## config.mk

```make
export PLATFORM = ihp-sg13g2
export DESIGN_NAME = text_layer_renderer
export DESIGN_NICKNAME = d
export VERILOG_FILES = /design/src/rtl/text_pkg.sv /design/src/rtl/text_sync_delay.sv /design/src/rtl/text_layer_renderer.sv
export SDC_FILE = /design/constraint.sdc
export NUM_CORES = 1
export LEC_CHECK = 0
export BUFFER_PORTS_ARGS = -buffer_cell sg13g2_buf_2
export CAP_MARGIN = 20
export CORE_ASPECT_RATIO = 1.2
export CORE_MARGIN = 30
export CORE_UTILIZATION = 52
export DETAILED_ROUTE_END_ITERATION = 6
export PLACE_DENSITY = 0.85
export SLEW_MARGIN = 15
export SYNTH_ARGS = -nofsm -noshare
export SYNTH_HDL_FRONTEND = slang
export SYNTH_SLANG_ARGS = --single-unit
```

## constraint.sdc

```tcl
create_clock -name clk -period 1.4 [get_ports clk]
set_input_delay 0.28 -clock clk [delete_from_list [all_inputs] [get_ports clk]]
set_output_delay 0.28 -clock clk [all_outputs]
set_load 0.05 [all_outputs]
```

## src/rtl/text_pkg.sv

```systemverilog
// Shared definitions for the on-screen text layer: cell word layout, font geometry and
// the default text grid size. Used by the renderer and by the text writer blocks.
package text_pkg;

    // Cell word layout: bit 8 = valid, bit 7 = blink attribute, bits 5:0 = glyph code
    localparam int unsigned CELL_VALID_BIT = 8;
    localparam int unsigned BLINK_BIT      = 7;
    localparam int unsigned GLYPH_W        = 6;
    localparam int unsigned FONT_ROW_W     = 8;

    // Default text grid
    localparam int unsigned TEXT_COLS = 40;
    localparam int unsigned TEXT_ROWS = 30;

    // Linear cell address; cols is a constant at every call site so the multiply folds
    function automatic logic [15:0] cell_addr(input logic [15:0] row,
                                              input logic [15:0] col,
                                              input int unsigned cols = TEXT_COLS);
        logic [31:0] sum;
        sum = 32'(row) * cols + 32'(col);
        return sum[15:0];
    endfunction

endpackage

```

## src/rtl/text_sync_delay.sv

```systemverilog
// Strobe-gated delay line for the raster timing flags (active/hsync/vsync), so they
// leave the renderer on the same strobe as the matching text pixel.
module text_sync_delay #(
    parameter int unsigned WIDTH  = 3,
    parameter int unsigned STAGES = 3   // must be 2 or more
) (
    input  logic             clk,
    input  logic             rst_n,
    input  logic             stb,
    input  logic [WIDTH-1:0] d,
    output logic [WIDTH-1:0] q
);

    logic [STAGES-1:0][WIDTH-1:0] pipe_q;

    // Shift one stage per strobe; hold otherwise
    always_ff @(posedge clk or negedge rst_n) begin
        if (!rst_n) begin
            pipe_q <= '0;
        end else if (stb) begin
            pipe_q <= {pipe_q[STAGES-2:0], d};
        end
    end

    assign q = pipe_q[STAGES-1];

endmodule

```

## src/rtl/text_layer_renderer.sv

```systemverilog
// Text layer renderer: looks up the text cell under the beam, fetches the glyph row from
// the font ROM and emits one text pixel per strobe, 3 strobes after the beam position,
// with active/hsync/vsync delayed to match.
// Optional macro TEXT_BLINK_EN: bit 7 of a cell word makes it blink (32 frames on, 32 off).
module text_layer_renderer
    import text_pkg::*;
#(
    parameter int unsigned COLS       = TEXT_COLS,
    parameter int unsigned ROWS       = TEXT_ROWS,
    parameter int unsigned SCALE_LOG2 = 1,
    parameter int unsigned XW         = 10
) (
    input  logic                  clk,
    input  logic                  rst_n,
    input  logic                  pix_stb,
    input  logic [XW-1:0]         x_in,
    input  logic [XW-1:0]         y_in,
    input  logic                  active_in,
    input  logic                  hsync_in,
    input  logic                  vsync_in,
    output logic [15:0]           ram_addr,
    input  logic [15:0]           ram_dout,
    output logic [GLYPH_W+2:0]    font_addr,
    input  logic [FONT_ROW_W-1:0] font_row,
    output logic                  text_on,
    output logic                  active_out,
    output logic                  hsync_out,
    output logic                  vsync_out
);

    localparam int unsigned CELL_SHIFT = 3 + SCALE_LOG2;

    logic [XW-1:0]      col;
    logic [XW-1:0]      row;
    logic               in_grid_d;
    logic [15:0]        addr_d;
    logic [2:0]         xsub_d;
    logic [2:0]         ysub_d;

    logic [15:0]        addr_q;
    logic               in_grid_q;
    logic [2:0]         xsub_q;
    logic [2:0]         ysub_q;

    logic               cell_valid_d;
    logic [GLYPH_W+2:0] font_addr_d;
    logic [2:0]         bit_idx_d;
    logic               blink_dark;

    logic               cell_valid_q;
    logic [GLYPH_W+2:0] font_addr_q;
    logic [2:0]         bit_idx_q;

    logic               text_on_q;
    logic [2:0]         sync_q;
    logic               unused_bits;

    // Only some bits of the cell word and of the beam coordinates matter
    assign unused_bits = ^{ram_dout, x_in, y_in};

    // S0 combinational: beam position to cell address and in-grid flag
    always_comb begin
        col       = x_in >> CELL_SHIFT;
        row       = y_in >> CELL_SHIFT;
        in_grid_d = active_in & (32'(col) < COLS) & (32'(row) < ROWS);
        addr_d    = cell_addr(16'(row), 16'(col), COLS);
        xsub_d    = 3'(x_in >> SCALE_LOG2);
        ysub_d    = 3'(y_in >> SCALE_LOG2);
    end

    // S0 registers: address goes straight out to the text RAM
    always_ff @(posedge clk or negedge rst_n) begin
        if (!rst_n) begin
            addr_q    <= '0;
            in_grid_q <= 1'b0;
            xsub_q    <= '0;
            ysub_q    <= '0;
        end else if (pix_stb) begin
            addr_q    <= addr_d;
            in_grid_q <= in_grid_d;
            xsub_q    <= xsub_d;
            ysub_q    <= ysub_d;
        end
    end

`ifdef TEXT_BLINK_EN
    logic [5:0] frame_cnt_q;
    logic       vsync_prev_q;

    // Frame counter: one count per vsync rising edge seen on strobes
    always_ff @(posedge clk or negedge rst_n) begin
        if (!rst_n) begin
            frame_cnt_q  <= '0;
            vsync_prev_q <= 1'b0;
        end else if (pix_stb) begin
            vsync_prev_q <= vsync_in;
            if (vsync_in && !vsync_prev_q) begin
                frame_cnt_q <= frame_cnt_q + 6'd1;
            end
        end
    end

    assign blink_dark = ram_dout[BLINK_BIT] & frame_cnt_q[5];
`else
    assign blink_dark = 1'b0;
`endif

    // S1 combinational: cell word to font address; out-of-grid results are masked here
    always_comb begin
        cell_valid_d = ram_dout[CELL_VALID_BIT] & in_grid_q & ~blink_dark;
        font_addr_d  = {ram_dout[GLYPH_W-1:0], ysub_q};
        bit_idx_d    = 3'd7 - xsub_q;
    end

    // S1 registers: font address goes straight out to the font ROM
    always_ff @(posedge clk or negedge rst_n) begin
        if (!rst_n) begin
            cell_valid_q <= 1'b0;
            font_addr_q  <= '0;
            bit_idx_q    <= '0;
        end else if (pix_stb) begin
            cell_valid_q <= cell_valid_d;
            font_addr_q  <= font_addr_d;
            bit_idx_q    <= bit_idx_d;
        end
    end

    // S2 register: pick the glyph pixel out of the font row
    always_ff @(posedge clk or negedge rst_n) begin
        if (!rst_n) begin
            text_on_q <= 1'b0;
        end else if (pix_stb) begin
            text_on_q <= cell_valid_q & font_row[bit_idx_q];
        end
    end

    text_sync_delay #(
        .WIDTH  (3),
        .STAGES (3)
    ) u_sync_delay (
        .clk   (clk),
        .rst_n (rst_n),
        .stb   (pix_stb),
        .d     ({active_in, hsync_in, vsync_in}),
        .q     (sync_q)
    );

    assign ram_addr   = addr_q;
    assign font_addr  = font_addr_q;
    assign text_on    = text_on_q;
    assign active_out = sync_q[2];
    assign hsync_out  = sync_q[1];
    assign vsync_out  = sync_q[0];

endmodule
```

==> results of run 1 <==
-- routing by layer --
layer   GRT usage  share of wire
Metal2      0.135           0.53
Metal3     0.0813           0.45
Metal4          0          0.018
Metal5          0              0
-- cell type report --
type / instances / area, um2
tie: 4 / 29.0
sequential: 42 / 2060
timing repair buffer: 97 / 849
multi-input combinational: 158 / 1870
fill: 365 / 2650
clock inverter: 6 / 32.7
clock buffer: 9 / 131
inverter: 8 / 43.5
-- synthesized netlist by cell type, drive strengths merged --
master  count
dfrbpq     42
mux2       34
buf        21
o21ai      18
nand2      17
nor2       14
a21oi      11
nor3       11
inv         8
xnor2       8
nand3       7
nor2b       6
a22oi       5
nand2b      5
xor2        5
and2        4
nand4       3
a221oi      2
mux4        2
or3         2
a21o        1
nor4        1
or2         1
or4         1
tielo       1
-- worst min path at each step --
| stage | startpoint | slack, ps | end | depth (start not counted) |
|---|---|---|---|---|
| after floorplan | xsub_q[1] | 250 | bit_idx_q[1] | 1 |
| after global placement | xsub_q[0] | 260 | bit_idx_q[0] | 1 |
| after detailed placement | xsub_q[0] | 270 | bit_idx_q[0] | 1 |
| after CTS | ram_dout[8] | 240 | cell_valid_q | 3 |
| after global routing | x_in[4] | 230 | ram_addr[0] | 2 |
| final | ram_dout[8] | 240 | cell_valid_q | 3 |
-- state kept, by name, summed over array words and instances, names as in the netlist --
register,flops
ysub_q,3
bit_idx_q,3
u_sync_delay.pipe_q,6
u_sync_delay.q,3
text_on,1
xsub_q,3
cell_valid_q,1
in_grid_q,1
font_addr,9
ram_addr,12
-- through the flow --
step / setup WS, ps / cells
2_1_floorplan: 178 / 233
3_3_place_gp: 26.1 / 309
3_5_place_dp: -13.4 / 309
4_1_cts: 216 / 324
5_1_grt: 148 / 324
6_report: 225 / 324
-- cells in the final DEF (no fill, tap or decap), types with 5 or more instances in the layout --
cell type / n
nand2b_1: 5
o21ai_1: 18
nor3_1: 10
a22oi_1: 5
xnor2_1: 8
buf_4: 11
inv_1: 14
nand2_1: 16
nand3_1: 7
nor2_1: 14
dfrbpq_1: 42
buf_1: 31
buf_2: 63
nor2b_1: 6
mux2_1: 34
xor2_1: 5
a21oi_1: 11
-- worst register-to-register path: stages (launching register included) --
cell and delay [ps]:
dfrbpq_1 250, mux4_1 270, mux2_1 120, nand3_1 50, o21ai_1 40
-- power by group --
part | switching (uW) | internal (uW)
registers | 54.8 | 1780
logic | 368 | 243
clock network | 264 | 249
total | 686 | 2270
-- cells by family (layout without fill, tap and decap cells) --
family | count (synthesis) | after routing | synth area share
AO/OA/AOI/OAI | 37 | 37 | 0.0865
multiplexers | 36 | 36 | 0.167
XOR/XNOR | 13 | 13 | 0.0455
buffers and inverters | 29 | 120 | 0.0524
other | 1 | 4 | 0.00175
flip-flops | 42 | 42 | 0.496
AND/OR/NAND/NOR | 72 | 72 | 0.151
==> results by group, run 1 <==
Die
  – Tapcell Cnt: 0
  – Die H: 158 um
  – Die Area: 22300 um2
  – Core area: 7670 um2
  – Site row count: 25
  – Io pins: 79
  – DIE WIDTH: 142 um
  – Starting Density: 0.542

Synth
  – Sequential area share after synthesis: 0.496
  – Synth top area cells: dfrbpq_1 50%, mux2_1 15%, o21ai_1 3.9%
  – Syn Inst Count: 230
  – Yosys top cell by area: dfrbpq_1
  – Warnings from Yosys: 1
  – Syn Std Cell Area: 4150 um2
  – Yosys reg bits: 42
  – Distinct cell type count after synthesis: 29
  – Yosys top cell area share: 0.496
  – Avg Cell Area, Syn: 18.0 um2

Final layout
  – Area delta synth->final: 20.7%
  – Fin nets: 370
  – Fraction of layout cells with a size suffix above 1: 0.238
  – Final Util: 0.654
  – Final instance area: 5010 um2
  – Diode count: 0

Timing
  – Final setup viols: 0
  – Setup Skew: 3.90 ps
  – Max-fanout violation count: 0
  – Slew Viols, Final: 0
  – RSZ-0062 raised after global routing: no
  – Tightest Pin Transition: 277 ps
  – Setup tns final: 0 ps
  – Final min period: 1180 ps
  – Final hold slack: 244 ps
  – Hold Vio Cnt, Final: 0
  – FMAX: 851 MHz
  – Headroom to the max-slew limit: 0.890
  – Fraction of the cycle the final worst path needs: 0.839

Worst setup path
  – Kind of cell adding the most delay to the critical path: compound AO/OA/AOI/OAI gates
  – Critical Path Stages: 7
  – Startpoint Class: input port
  – Slowest CP cell: a221oi_1
  – Worst reg2reg startpoint: bit_idx_q[2]
  – Setup CP Type: in -> reg
  – Crit end category: flop
  – CP startpoint: y_in[4]
  – Flop2flop setup slack: 560 ps
  – CP required: 1500 ps
  – Critical Path Fanout Max: 8
  – Reg2reg end: text_on
  – Worst path cell trace: buf_2 -> nand2_2 -> a221oi_1 -> o21ai_1 -> nor2_1 -> xor2_1 -> a21oi_1
  – CP peak stage delay: 280 ps
  – CP Buf/Inv Count: 1
  – Crit path to: ram_addr[9]
  – CP Data Arrival Time: 1270 ps
  – Worst reg-to-reg path cell count: 4

GRT
  – First-pass GRT wire length: 13100 um
  – Largest net degree at the start of global routing: 9
  – Tot GR Track Use: 0.0524
  – Grt ovf: 0
  – Initial antenna violation count: 0
  – Vias in the first global route: 1966

Pwr
  – Worst vdd ir: 2220 uV
  – Pwr Density: 590 nW/um2
  – Leakage: 0.200 uW
  – Pwr Total: 2960 uW

Hold path
  – Worst Hold Class: in -> reg

Place
  – Port buffer count: 63
  – RePlAce Congestion: 0.559
  – DP HPWL: 7280 um
  – Placed Area: 4850 um2

CTS
  – H-tree depth: 3
  – # hold bufs at CTS: 0
  – CTS resizes: 0
  – Post-CTS Setup Bufs: 0
  – Clock slew at reported path FFs: 50 ps
  – Root buffer cell: buf_4
  – CTS max path bufs: 2
  – Total CTS buffers: 9
  – CTS Sinks: 42
  – CTS tree: built
  – Clock Latency Late Sink: 220 ps

Routing
  – DR WL Metal3: 3940 um
  – Metal2 wire length: 4640 um
  – Metal4 routed WL: 157 um
  – Drt via density: 5.98
  – WL final: 8730 um
  – Final ANT Viol Nets: 0
  – Total number of vias: 1937
  – WL/cell: 27.0 um
  – Drt first-iter violations: 171
  – DRT Pass-1 Iters: 4
  – Residual DRC count: 0

Status
  – Status: completed

Run
  – Maxcap violations: 0
Note: power is estimated with default switching activity, not from simulation.
==> run 2, diff against run 1 <==
- clock period: 1.4 -> 1.16 ns (I/O delays scaled with it)
==> run 2 against run 1 <==
  * First-iteration DRC count shrank 39%
  * Setup slack lost 130 ps
  * Sequential power grew 21%
  * Largest cell class unchanged
  * Sequential share of layout area shrank 2.0 points
  * Cell count grew 9.6%
  * Core utilization grew 3.3 points
  * Clock power grew 19%
  * Critical endpoint unchanged
  * Highest routed layer unchanged
  * Clock skew shrank 1.2 ps
  * Non-clock buffer count grew 31
  * Worst hold slack lost 57 ps
==> results by group, run 2 (synthesis gave the netlist of run 1 again) <==
Status
  – Status: completed

Die
  – Site row count: 25
  – DIE WIDTH: 142 um
  – Die Area: 22300 um2
  – Die H: 158 um
  – Io pins: 79
  – Tapcell Cnt: 0
  – Core area: 7670 um2
  – Starting Density: 0.542

Worst setup path
  – CP required: 1250 ps
  – Critical Path Fanout Max: 5
  – Crit end category: flop
  – Worst reg-to-reg path cell count: 4
  – Setup CP Type: in -> reg
  – Flop2flop setup slack: 310 ps
  – CP Data Arrival Time: 1160 ps
  – Startpoint Class: input port

Place
  – Placed Area: 5100 um2
  – Port buffer count: 63
  – RePlAce Congestion: 0.553
  – DP HPWL: 7720 um
  – DP Worst Slack: -133 ps

Final layout
  – Area delta synth->final: 26.8%
  – Diode count: 0
  – Final Util: 0.687
  – Fraction of layout cells with a size suffix above 1: 0.254
  – Commonest non-fill, non-tap cell in the layout: buf_2
  – Fin nets: 401
  – Max reg flops: 12
  – Fill count: 372
  – Commonest cells after routing, fill and taps aside: 77 x buf_2, 49 x buf_1, 42 x dfrbpq_1
  – Final instance area: 5260 um2

Timing
  – Max-fanout violation count: 0
  – Final min period: 1070 ps
  – Hold Vio Cnt, Final: 0
  – Setup Skew: 2.65 ps
  – Final WS setup: 92.3 ps
  – Slew Viols, Final: 0
  – Fraction of the cycle the final worst path needs: 0.920
  – RSZ-0062 raised after global routing: no
  – Final setup viols: 0
  – FMAX: 937 MHz
  – Headroom to the max-slew limit: 0.915
  – Tightest Pin Transition: 213 ps

Pwr
  – Pwr Density: 684 nW/um2
  – Leakage: 0.183 uW
  – Worst vdd ir: 5590 uV

Routing
  – DRT Pass-1 Iters: 4
  – WL/cell: 25.6 um
  – Drt first-iter violations: 105
  – DR WL Metal3: 3960 um
  – Metal4 routed WL: 86 um
  – Total number of vias: 1993
  – WL final: 9070 um
  – Drt via density: 5.61
  – Highest Signal Layer: Metal4
  – Final ANT Viol Nets: 0
  – Residual DRC count: 0
  – Metal2 wire length: 5030 um

CTS
  – Total CTS buffers: 9
  – Root buffer cell: buf_4
  – # hold bufs at CTS: 0
  – CTS max path bufs: 2
  – H-tree depth: 3
  – CTS tree: built
  – Clock slew at reported path FFs: 40 ps
  – CTS Sinks: 42
  – Clock Latency Late Sink: 220 ps
  – Post-CTS Setup Bufs: 0
  – CTS resizes: 0

GRT
  – First-pass GRT wire length: 13600 um
  – Grt ovf: 0
  – Vias in the first global route: 2055
  – Tot GR Track Use: 0.0551
  – Initial antenna violation count: 0
  – Largest net degree at the start of global routing: 9

Run
  – Maxcap violations: 0

Hold path
  – Worst Hold Class: in -> reg
  – Hold Path Stages: 3
-- run 2: where the power goes --
group          switching [uW]  internal (uW)
sequential               67.5           2150
clock                     311            300
combinational             459            316
-- run 2: worst paths after layout --
check                        startpoint           end
max                             y_in[5]   ram_addr[9]
min                         ram_dout[8]  cell_valid_q
max reg2reg                bit_idx_q[2]       text_on
min reg2reg                cell_valid_q       text_on
max in group asynchronous         rst_n   ram_addr[8]
min in group asynchronous         rst_n     in_grid_q
-- run 2: critical path, cell delays in order --
cell and delay [ps]:
buf_2 90, nand3_1 90, a221oi_1 160, buf_2 140, o21ai_1 100, nor2_1 130, xor2_1 150, a21oi_1 70
-- run 2: layout make-up --
class,count,area [um2],area share
Clock buffer,9,131,0.0248
Tie cell,4,29.0,0.00552
Clock inverter,6,32.7,0.00620
Sequential cell,42,2060,0.391
Inverter,8,43.5,0.00827
Timing Repair Buffer,128,1100,0.209
Multi-Input combinational cell,158,1870,0.355
-- run 2: layer usage --
metal   GRT usage  vias to the layer above
Metal5          0                        -
Metal4          0                        0
Metal3     0.0843                       27
Metal2      0.143                      899
Metal1          -                     1067
-- run 2: per-stage QoR --
stage	power (uW)	setup TNS [ps]	hold WS (ps)	cells
2_1_floorplan	2720	0	252	233
3_3_place_gp	2990	-257	263	340
3_5_place_dp	3020	-514	273	340
4_1_cts	3620	0	190	355
5_1_grt	3730	0	181	355
6_report	3600	0	188	355
==> run 3, diff against run 2 <==
- ABC_AREA: default -> 1
- CORE_UTILIZATION: 52 -> 51
- PLACE_DENSITY: 0.85 -> 0.86
==> run 3 against run 2 <==
  * Largest power group unchanged
  * Setup slack improved by 4.3 ps
  * Sequential power fell by 2%
  * Critical path type unchanged
  * Combinational power down 13%
  * Power decreased by 3.6%
  * Global-route usage shrank 0.66 points
  * Critical endpoint is now ram_addr[10]
  * Sequential share of layout area rose by 3.9 points
  * Largest cell class unchanged
  * Flip-flop and latch count stayed put
==> results by group, run 3 <==
Status
  – Status: completed

Synth
  – Distinct cell type count after synthesis: 23
  – Simple-gate share of the synthesized area: 0.155
  – Main synth FF type: dfrbpq_1
  – Post-synthesis compound-gate area fraction: 0.0860
  – Syn Inst Count: 220
  – Synth top area cells: dfrbpq_1 55%, mux2_1 9.6%, nand2_1 6.5%
  – Mux share of post-synthesis cell area: 0.0962
  – Yosys reg bits: 42
  – Syn Std Cell Area: 3770 um2
  – Yosys top cell area share: 0.545
  – Avg Cell Area, Syn: 17.2 um2
  – Post-synthesis xor/xnor area fraction: 0.0538
  – Largest family of logic cells by synthesized area: simple AND/OR/NAND/NOR gates
  – Yosys top cell by area: dfrbpq_1
  – Most common cell in the netlist: dfrbpq_1
  – Synth cell count leaders: 42 x dfrbpq_1, 34 x nand2_1, 24 x inv_1
  – Sequential area share after synthesis: 0.545
  – Warnings from Yosys: 1

Final layout
  – Fraction of layout cells with a size suffix above 1: 0.248
  – Non-filler cells, final: 335
  – Commonest cells after routing, fill and taps aside: 69 x buf_2, 42 x dfrbpq_1, 38 x buf_1
  – Final instance area: 4780 um2
  – Fin nets: 381
  – Commonest non-fill, non-tap cell in the layout: buf_2
  – Area delta synth->final: 26.7%
  – Diode count: 0
  – Max reg flops: 12

Worst setup path
  – CP Buf/Inv Count: 1
  – CP Data Arrival Time: 1170 ps
  – Critical Path Fanout Max: 4
  – Crit end category: flop
  – Worst reg-to-reg path cell count: 6
  – CP required: 1270 ps
  – Startpoint Class: input port
  – Worst reg2reg startpoint: bit_idx_q[2]
  – CP most frequent cell: nand2_1
  – Kind of cell adding the most delay to the critical path: simple AND/OR/NAND/NOR gates
  – Setup CP Type: in -> reg
  – Critical Path Stages: 11
  – Slowest CP cell: xor2_1
  – CP peak stage delay: 160 ps
  – CP startpoint: y_in[7]
  – Worst path cell trace: buf_2 -> xor2_1 -> nand3_1 -> nand2_1 -> nand3_1 -> nand2_1 -> nand2_1 -> nand2_1 -> nand2_1 -> nand3_1 -> nand2_1

Pwr
  – Pwr Density: 726 nW/um2
  – Pwr Total: 3470 uW
  – Total net switching power: 793 uW
  – Internal power: 2680 uW
  – Seq pwr share: 0.627
  – Combinational power share: 0.195
  – Clock power share: 0.178
  – Worst vdd ir: 3300 uV
  – Leakage: 0.175 uW
  – Switching Share: 0.228

Timing
  – Setup tns final: 0 ps
  – Final min period: 1060 ps
  – Hold Vio Cnt, Final: 0
  – Final setup viols: 0
  – Max-fanout violation count: 0
  – Headroom to the max-slew limit: 0.914
  – Tightest Pin Transition: 215 ps
  – FMAX: 940 MHz
  – Setup Skew: 2.93 ps
  – RSZ-0062 raised after global routing: no
  – Slew Viols, Final: 0
  – Fraction of the cycle the final worst path needs: 0.917

Hold path
  – Hold_sp: ram_dout[8]
  – Worst Hold Class: in -> reg
  – Hold Path Stages: 3

Routing
  – DRT Pass-1 Iters: 4
  – Total number of vias: 1727
  – Residual DRC count: 0
  – Drt via density: 5.16
  – Drt first-iter violations: 37
  – WL/cell: 22.7 um
  – WL final: 7590 um
  – Final ANT Viol Nets: 0

CTS
  – CTS max path bufs: 2
  – Clock Latency Late Sink: 220 ps
  – Post-CTS Setup Bufs: 0
  – Clock slew at reported path FFs: 40 ps
  – Total CTS buffers: 9
  – CTS Sinks: 42
  – # hold bufs at CTS: 0
  – H-tree depth: 3
  – CTS tree: built
  – Root buffer cell: buf_4
  – CTS resizes: 0

Die
  – Die Area: 21400 um2
  – Die H: 154 um
  – DIE WIDTH: 139 um
  – Site row count: 24
  – Core area: 7100 um2
  – Starting Density: 0.532
  – Io pins: 79
  – Tapcell Cnt: 0

Place
  – Placed Area: 4620 um2
  – Port buffer count: 63
  – RePlAce Congestion: 0.534
  – DP HPWL: 6410 um
  – Placed Cells: 320

GRT
  – First-pass GRT wire length: 11600 um
  – Vias in the first global route: 1781
  – Tot GR Track Use: 0.0484
  – Grt ovf: 0
  – Initial antenna violation count: 0
  – Largest net degree at the start of global routing: 9

Run
  – Maxcap violations: 0
-- run 3: final timing paths --
path                           endpoint  slack (ps)
min                        cell_valid_q         170
min reg2reg                bit_idx_q[1]         280
max in group asynchronous   ram_addr[8]         620
max reg2reg                     text_on         320
min in group asynchronous  font_addr[8]         250
max                        ram_addr[10]         100
-- run 3: power by group through the flow --
stage               Clock (uW)  Sequential, uW  Combinational [uW]
floorplan                    0            2380                 247
global placement             0            2190                 670
detailed placement           0            2200                 684
CTS                        634            2180                 687
global route               676            2190                 733
finish                     618            2180                 676
-- run 3: worst min-delay path, cell delays in order --
cell     delay [ps]
buf_2            60
nand3_1          30
o21ai_1          40
-- run 3: area by class of cell --
class,instances,area (um2)
tie cells,4,29.0
multi-input cells,142,1480
repair buffers,108,925
clock buffers,9,131
flip-flops and latches,42,2060
inverters,24,131
clock inverters,6,32.7
fillers,348,2320
-- run 3: cell families (layout without fill, tap and decap cells) --
group                  Yosys count  count (layout)
flip-flops                      42              42
AND/OR/NAND/NOR                 74              74
XOR/XNOR                        14              14
buffers and inverters           35             147
multiplexers                    20              20
AO/OA/AOI/OAI                   34              34
other                            1               4
-- run 3: per-stage QoR --
step                 util  hold slack [ps]  setup slack (ps)
floorplan               -              251              82.5
global placement    0.651              262             -62.1
detailed placement  0.651              269              -122
CTS                 0.674              169               117
global route        0.674              175              19.7
finish              0.674              174              96.6
-- run 3: routing by layer --
layer | share of wire | GRT usage | routed length, um
Metal5 | 0 | 0 | 0
Metal4 | 0.013 | 0 | 97
Metal3 | 0.45 | 0.0773 | 3440
Metal2 | 0.53 | 0.121 | 4050
